## src/rtl/mem_stage_if.sv

```systemverilog
// Data-cache port bundle between the memory stage (master) and the cache (slave).
interface mem_stage_if;
  logic        dmemREN;
  logic        dmemWEN;
  logic [31:0] dmemaddr;
  logic [31:0] dmemstore;
  logic        dhit;
  logic [31:0] dmemload;

  modport master (
    output dmemREN, dmemWEN, dmemaddr, dmemstore,
    input  dhit, dmemload
  );

  modport slave (
    input  dmemREN, dmemWEN, dmemaddr, dmemstore,
    output dhit, dmemload
  );
endinterface

```

## src/rtl/mem_stage.sv

```systemverilog
// Pipeline memory stage: issues one data-cache access per memory op, stalls
// upstream until dhit, and registers the writeback bundle.
module mem_stage (
  input  logic        CLK,
  input  logic        RST,
  input  logic        validIN,
  input  logic        flush,
  input  logic        writeRegIN,
  input  logic        MemtoRegIN,
  input  logic [1:0]  RWDSelIN,
  input  logic        dRENIN,
  input  logic        dWENIN,
  input  logic [31:0] resultIN,
  input  logic [31:0] busBIN,
  input  logic [4:0]  rwIN,
  input  logic [31:0] PCIncIN,
  mem_stage_if.master dmem,
  output logic        validOUT,
  output logic        writeRegOUT,
  output logic        MemtoRegOUT,
  output logic [1:0]  RWDSelOUT,
  output logic [31:0] resultOUT,
  output logic [31:0] loadOUT,
  output logic [4:0]  rwOUT,
  output logic [31:0] PCIncOUT,
  output logic        memStall,
  output logic [15:0] waitCount
);

  localparam int unsigned DW = 32;
  localparam int unsigned RW = 5;
  localparam int unsigned CW = 16;

  typedef enum logic {IDLE, ACCESS} state_t;

  state_t state, state_nxt;
  logic   mem_op;

  // Holding registers for the access in flight
  logic [DW-1:0] h_result, h_busb, h_pcinc;
  logic [RW-1:0] h_rw;
  logic [1:0]    h_rwdsel;
  logic          h_dren, h_dwen, h_wr, h_m2r;

  // Cache port is driven straight from the holding registers, so it holds in IDLE
  assign dmem.dmemaddr  = h_result;
  assign dmem.dmemstore = h_busb;
  assign dmem.dmemWEN   = (state == ACCESS) & h_dwen;
  assign dmem.dmemREN   = (state == ACCESS) & h_dren & ~h_dwen;

  // State register
  always_ff @(posedge CLK) begin
    if (RST) state <= IDLE;
    else     state <= state_nxt;
  end

  // Next state and upstream stall
  always_comb begin
    state_nxt = state;
    memStall  = 1'b0;
    mem_op    = validIN & ~flush & (dRENIN | dWENIN);
    if (state == IDLE) begin
      memStall = mem_op;
      if (mem_op) state_nxt = ACCESS;
    end else begin
      memStall = ~dmem.dhit;
      if (dmem.dhit) state_nxt = IDLE;
    end
  end

  // Holding registers, writeback registers and wait counter
  always_ff @(posedge CLK) begin
    if (RST) begin
      h_result    <= '0;
      h_busb      <= '0;
      h_pcinc     <= '0;
      h_rw        <= '0;
      h_rwdsel    <= '0;
      h_dren      <= 1'b0;
      h_dwen      <= 1'b0;
      h_wr        <= 1'b0;
      h_m2r       <= 1'b0;
      validOUT    <= 1'b0;
      writeRegOUT <= 1'b0;
      MemtoRegOUT <= 1'b0;
      RWDSelOUT   <= '0;
      resultOUT   <= '0;
      loadOUT     <= '0;
      rwOUT       <= '0;
      PCIncOUT    <= '0;
      waitCount   <= '0;
    end else if (state == IDLE) begin
      if (mem_op) begin
        h_result    <= resultIN;
        h_busb      <= busBIN;
        h_pcinc     <= PCIncIN;
        h_rw        <= rwIN;
        h_rwdsel    <= RWDSelIN;
        h_dren      <= dRENIN;
        h_dwen      <= dWENIN;
        h_wr        <= writeRegIN;
        h_m2r       <= MemtoRegIN;
        validOUT    <= 1'b0;
        writeRegOUT <= 1'b0;
      end else if (validIN && !flush) begin
        validOUT    <= 1'b1;
        writeRegOUT <= writeRegIN & ~dWENIN & (rwIN != RW'(0));
        MemtoRegOUT <= MemtoRegIN;
        RWDSelOUT   <= RWDSelIN;
        resultOUT   <= resultIN;
        rwOUT       <= rwIN;
        PCIncOUT    <= PCIncIN;
      end else begin
        validOUT    <= 1'b0;
        writeRegOUT <= 1'b0;
      end
    end else begin
      if (dmem.dhit) begin
        validOUT    <= 1'b1;
        writeRegOUT <= h_wr & ~h_dwen & (h_rw != RW'(0));
        MemtoRegOUT <= h_m2r;
        RWDSelOUT   <= h_rwdsel;
        resultOUT   <= h_result;
        rwOUT       <= h_rw;
        PCIncOUT    <= h_pcinc;
        if (h_dren && !h_dwen) loadOUT <= dmem.dmemload;
      end else begin
        validOUT    <= 1'b0;
        writeRegOUT <= 1'b0;
        if (waitCount != {CW{1'b1}}) waitCount <= waitCount + CW'(1);
      end
    end
  end

endmodule

```

## src/flat_wrapper.sv

```systemverilog
// flat-port wrapper written by rule: the top's interface ports become plain ports
module mem_stage_flat 
  (CLK, RST, validIN, flush, writeRegIN, MemtoRegIN, RWDSelIN, dRENIN, dWENIN, resultIN, busBIN, rwIN, PCIncIN, validOUT, writeRegOUT, MemtoRegOUT, RWDSelOUT, resultOUT, loadOUT, rwOUT, PCIncOUT, memStall, waitCount, dmem_dmemREN, dmem_dmemWEN, dmem_dmemaddr, dmem_dmemstore, dmem_dhit, dmem_dmemload);
  mem_stage_if dmem_i ();
  input  logic CLK;
  input  logic RST;
  input  logic validIN;
  input  logic flush;
  input  logic writeRegIN;
  input  logic MemtoRegIN;
  input  logic [1:0] RWDSelIN;
  input  logic dRENIN;
  input  logic dWENIN;
  input  logic [31:0] resultIN;
  input  logic [31:0] busBIN;
  input  logic [4:0] rwIN;
  input  logic [31:0] PCIncIN;
  output logic validOUT;
  output logic writeRegOUT;
  output logic MemtoRegOUT;
  output logic [1:0] RWDSelOUT;
  output logic [31:0] resultOUT;
  output logic [31:0] loadOUT;
  output logic [4:0] rwOUT;
  output logic [31:0] PCIncOUT;
  output logic memStall;
  output logic [15:0] waitCount;
  output wire logic [$bits(dmem_i.dmemREN)-1:0] dmem_dmemREN;
  output wire logic [$bits(dmem_i.dmemWEN)-1:0] dmem_dmemWEN;
  output wire logic [$bits(dmem_i.dmemaddr)-1:0] dmem_dmemaddr;
  output wire logic [$bits(dmem_i.dmemstore)-1:0] dmem_dmemstore;
  input wire logic [$bits(dmem_i.dhit)-1:0] dmem_dhit;
  input wire logic [$bits(dmem_i.dmemload)-1:0] dmem_dmemload;
  assign dmem_dmemREN = dmem_i.dmemREN;
  assign dmem_dmemWEN = dmem_i.dmemWEN;
  assign dmem_dmemaddr = dmem_i.dmemaddr;
  assign dmem_dmemstore = dmem_i.dmemstore;
  assign dmem_i.dhit = dmem_dhit;
  assign dmem_i.dmemload = dmem_dmemload;
  mem_stage u_core (.CLK(CLK), .RST(RST), .validIN(validIN), .flush(flush), .writeRegIN(writeRegIN), .MemtoRegIN(MemtoRegIN), .RWDSelIN(RWDSelIN), .dRENIN(dRENIN), .dWENIN(dWENIN), .resultIN(resultIN), .busBIN(busBIN), .rwIN(rwIN), .PCIncIN(PCIncIN), .dmem(dmem_i), .validOUT(validOUT), .writeRegOUT(writeRegOUT), .MemtoRegOUT(MemtoRegOUT), .RWDSelOUT(RWDSelOUT), .resultOUT(resultOUT), .loadOUT(loadOUT), .rwOUT(rwOUT), .PCIncOUT(PCIncOUT), .memStall(memStall), .waitCount(waitCount));
endmodule
```

## config.mk

```make
export PLATFORM = asap7
export DESIGN_NAME = mem_stage_flat
export DESIGN_NICKNAME = d
export VERILOG_FILES = /design/src/rtl/mem_stage_if.sv /design/src/rtl/mem_stage.sv /design/src/flat_wrapper.sv
export SDC_FILE = /design/constraint.sdc
export NUM_CORES = 1
export LEC_CHECK = 0
export ABC_AREA = 1
export BUFFER_PORTS_ARGS = -buffer_cell BUFx4_ASAP7_75t_R
export CAP_MARGIN = 15
export CORE_MARGIN = 0.5
export CORE_UTILIZATION = 54
export CORNER = TC
export CTS_CLUSTER_SIZE = 12
export DETAILED_ROUTE_END_ITERATION = 10
export HOLD_SLACK_MARGIN = 3.0
export PLACE_DENSITY = 0.83
export SKIP_LAST_GASP = 1
export SYNTH_ARGS = -nofsm -noshare
export SYNTH_HDL_FRONTEND = slang
export SYNTH_SLANG_ARGS = --single-unit
```

## constraint.sdc

```tcl
# times in ps, capacitances in fF
create_clock -name CLK -period 330 [get_ports CLK]
set_clock_uncertainty 5 [all_clocks]
set_input_delay 33 -clock CLK [delete_from_list [all_inputs] [get_ports CLK]]
set_output_delay 33 -clock CLK [all_outputs]
set_load 2 [all_outputs]
```

; ---- Word level (Yosys, flattened, before mapping)
; Index checks and enable logic that the tools add are counted.
[op_classes]
bitwise = 15
reduce_logical = 11
muxes = 32
n_eq_ne = 3
addsub = 1
[ops]
columns = cell, n
row1 = 32-bit 2-to-1 mux, 8
row2 = 5-bit 2-to-1 mux, 4
row3 = "16-bit by 1-bit adder with 16-bit output, second input constant", 1
row4 = 1-bit 2-to-1 mux, 16
row5 = "16-bit inequality test, second input constant", 1
row6 = 5-bit nonzero test, 2
row7 = 1-bit bitwise AND, 9
row8 = 3-bit AND reduction, 3
row9 = 2-bit 2-to-1 mux, 4
row10 = 1-bit inverter, 5
row11 = 1-bit logical AND, 2
row12 = 1-bit zero test, 2
row13 = "2-bit by 1-bit inequality test with 1-bit output, second input constant", 1
row14 = "2-bit inequality test, second input constant", 1
row15 = 2-bit AND reduction, 1
row16 = 2-bit nonzero test, 1
row17 = 1-bit OR, 1
[word_totals]
wordCells = 81
in_bits = 144
register_bits = 230
out_inout_bits = 189

; ---- Longest topological paths before layout
[logic_depth]
word_depth = 6
depth_mapped = 8
depth_no_buf = 8

; ---- Worst setup path after synthesis
; OpenSTA, ideal clock, no wires.
[synth_timing]
path_kind = register to register
start = register u_core.waitCount[0]
end = register u_core.waitCount[0]
required_time_ps = 304.0
setup_slack_ps = 83.3
t_arrival_ps = 220.8
path_stages_with_launch = 8
n_path_buf = 1
synth_period_minus_slack_ps = 246.7
setup_ps = 21.0
path_cell_list = DFFHQNx1 -> NOR2x2 -> NAND2x2 -> NOR2x2 -> AOI21x1 -> BUFx6f -> OAI21x1 -> AOI21x1
[synth_via]
elab_chain_cells = 2
elab_cells_between_ends = 3
cone_classes = 1 x add/sub / 1 x eq/ne / 1 x reduce/logical
[synth_lines]
columns = element, line_no
row1 = start: declaration, mem_stage.sv:27  ; output logic [15:0] waitCount
row2 = start signal: assignment, mem_stage.sv:130  ; if (waitCount != {CW{1'b1}}) waitCount <= waitCount + CW'(1);
row3 = "parallel branches: the longest is 2 deep, another holds 16-bit by 1-bit adder with 16-bit output", n/a
; Several ways; the timed one is not identified.
; A chain may end at the register's enable or synchronous reset.

; ---- Final worst setup path
[layout_timing]
start = register u_core.state
end = output dmem_dmemWEN
[layout_via]
elab_chain_cells = 1
[layout_lines]
columns = element, line_no
row1 = start: declaration, mem_stage.sv:36  ; state_t state, state_nxt;
row2 = start signal: assignment, mem_stage.sv:54  ; else state <= state_nxt;
row3 = 1-bit bitwise AND, mem_stage.sv:48  ; assign dmem.dmemWEN = (state == ACCESS) & h_dwen;
row4 = end: declaration, flat_wrapper.sv:29  ; output wire logic [$bits(dmem_i.dmemWEN)-1:0] dmem_dmemWEN;
; No other way between the ends.

==> impl_metrics.json <==
{
  "status": "complete, but fails checks",
  "violations": "slew limit, setup timing",
  "clk_latency_ps": 100,
  "route.m3.wl_um": 2050,
  "peakVddDrop_mv": 7.81,
  "setup.worst_path.end": "dmem_dmemWEN",
  "tritoncts": "done",
  "finalPower_uw": 2030,
  "h-tree-depth": 1,
  "maxCapViolCount": 0,
  "gp_congestion": 0.592,
  "synthCells": 1220,
  "hold_slack_ps": 7.81,
  "port_buffers": 332,
  "syn_area_um2": 151,
  "syn2layout_area_growth_pct": 44.0,
  "maxSlewHeadroom": -0.00597,
  "fin_crit_sh": 1.03,
  "drive_gt1_frac": 0.557,
  "ys_seq_area_frac": 0.443,
  "min_period_ps": 340,
  "synth_nets": 1364,
  "coreArea_um2": 275,
  "r2r-start": "u_core.state",
  "grt_overflow_total": 0,
  "power_density_nw_per_um2": 9290,
  "synth_cell_types": 24,
  "wirelength_um": 4000,
  "root_buffer": "BUFx4",
  "critical_path.startpoint": "u_core.state",
  "endpoint_kind": "output port",
  "layout_common_cells": "344 x BUFx2, 335 x BUFx4, 229 x INVx1, 229 x DFFHQNx1, 203 x OA21x2",
  "vias": 13325,
  "clock-sinks": 230,
  "hold_viol": 0,
  "worst_slack_ps": -10.0,
  "synthFlopType": "DFFHQNx1",
  "fp.dieH_um": 17.7,
  "final_antenna_net_count": 0,
  "regToRegEndpoint": "u_core.resultOUT[21]",
  "clk_pin_slew_ps": 17,
  "crit_type": "reg2out",
  "drc": 0,
  "rsz0062_at_grt": "true",
  "layout_commonest_cell": "BUFx2",
  "dr.pass1.iters": 4,
  "syn_area_per_cell_um2": 0.124,
  "worst_pin_slew_ps": 322,
  "die-area_um2": 315,
  "num_rows": 61,
  "place_ws_ps": 44.9,
  "drt-vias-per-instance": 6.65,
  "ios": 333,
  "synthArstFlopShare": 0,
  "start_kind": "flop",
  "regArea_um2": 67.1,
  "cts_buffer_depth": 3,
  "r2r_cells": 7,
  "grt_usage": 0.147,
  "drtIter0Drc": 248,
  "dr_wl_m4_um": 484,
  "crit_fanout": 73,
  "wl_m2_um": 1310,
  "finalInstanceArea_um2": 218,
  "cp.arrival_ps": 302,
  "ys_ff_latch": 230,
  "antennaDiodeCount": 0,
  "slew_violations": 9,
  "grt_pass1_wl_um": 6200,
  "wl_per_cell_um": 2.00,
  "setup_viol": 34,
  "worst-r2r-setup-slack_ps": -5,
  "die_x_um": 17.7,
  "place_area_um2": 184,
  "hpwl_um": 2280,
  "nFillCells": 1165,
  "grt_max_degree": 146,
  "cts_made_buffers": 28,
  "multiInputGateArea_um2": 67.5,
  "fmax_mhz": 2940,
  "nets": 2003,
  "yosys_warnings": 1,
  "crit_required_ps": 292,
  "grt_pass1_vias": 12846,
  "power.leakage_uw": 0.218,
  "initial_core_util": 0.551,
  "hold_path_class": "in2reg"
}
[flip-flops by register name, indices dropped and copies added, names as in the netlist]
signal and flops:
u_core.PCIncOUT 32, u_core.dmem.dmemaddr 32, u_core.dmem.dmemstore 32, u_core.h_pcinc 32, u_core.loadOUT 32, u_core.resultOUT 32
u_core.waitCount 16, u_core.h_rw 5, u_core.rwOUT 5, u_core.RWDSelOUT 2, u_core.h_rwdsel 2, u_core.MemtoRegOUT 1
u_core.h_dren 1, u_core.h_dwen 1, u_core.h_m2r 1, u_core.h_wr 1, u_core.state 1, u_core.validOUT 1
u_core.writeRegOUT 1
[how the worst min path moves through the flow]
stage / cells after the start / end / from
5_1_grt: 6 / u_core.PCIncOUT[14] / PCIncIN[14]
3_3_place_gp: 1 / u_core.waitCount[15] / u_core.waitCount[15]
2_1_floorplan: 1 / u_core.h_m2r / MemtoRegIN
4_1_cts: 4 / u_core.h_rw[3] / rwIN[3]
6_report: 6 / u_core.resultOUT[17] / resultIN[17]
3_5_place_dp: 1 / u_core.waitCount[15] / u_core.waitCount[15]
[cell usage after synthesis (2+ instances only)]
cell type | n | share of area
INVx1 | 232 | 0.067
DFFHQNx1 | 230 | 0.44
OA21x2 | 203 | 0.14
NAND2x1 | 168 | 0.097
AOI21x1 | 92 | 0.071
AO21x1 | 78 | 0.045
OA211x2 | 72 | 0.055
BUFx2 | 68 | 0.033
NOR2x1 | 27 | 0.016
BUFx3 | 14 | 0.0081
AND2x2 | 6 | 0.0035
OAI21x1 | 6 | 0.0046
XOR2x2 | 5 | 0.0053
AND3x1 | 4 | 0.0023
BUFx6f | 4 | 0.0039
NAND3x1 | 2 | 0.0021
NOR2x2 | 2 | 0.0019
[power by group]
group          total (uW)  switching, uW  internal (uW)
registers             912           24.5            887
logic                 420            180            241
clock network         695            304            391
total                2030            508           1520
[through the flow]
step                      utilization  TNS, ps  std cells
after CTS                       0.785        0       1978
after global routing            0.794     -586       2003
after floorplan                     -        0       1220
after global placement          0.671        0       1605
after detailed placement        0.671        0       1605
final                           0.794     -100       2003
[area by class of cell]
| type | instances | share of cell area |
|---|---|---|
| inverters | 234 | 0.0476 |
| clock buffers | 50 | 0.0325 |
| well taps | 122 | 0.0163 |
| flip-flops and latches | 230 | 0.308 |
| clock inverters | 2 | 0.000802 |
| multi-input cells | 669 | 0.309 |
| repair buffers | 696 | 0.286 |
[layer usage]
metal,vias up,track usage,part of all wire
M3,918,0.316,0.51
M6,0,0,0
M2,7023,0.303,0.33
M5,0,0.0363,0.040
M7,-,0,0
M4,212,0.0600,0.12
M1,5172,-,-
[timing repair]
item | 4_1_cts | 5_1_grt
hold endpoints to repair | 213 | 19
resized for setup | 12 | 5
setup buffers | 4 | 5
cloned | 1 | 1
setup endpoints to repair | 2 | 5
hold buffers | 316 | 19
pin swaps | 2 | 5
[cells by family after synthesis]
kind of cell,count (synthesis),synth area share
xor gates and xnor gates,5,0.00529
DFF,230,0.443
AOI/OAI and AO/OA,451,0.313
buffers and inverters,321,0.114
and+or+nand+nor,213,0.126
[critical path, cell delays in order (launching register included)]
cell and delay, ps:
DFFHQNx3 80, BUFx24 39, NOR2x2 19, BUFx4 31
(Power assumes the default switching activity.)
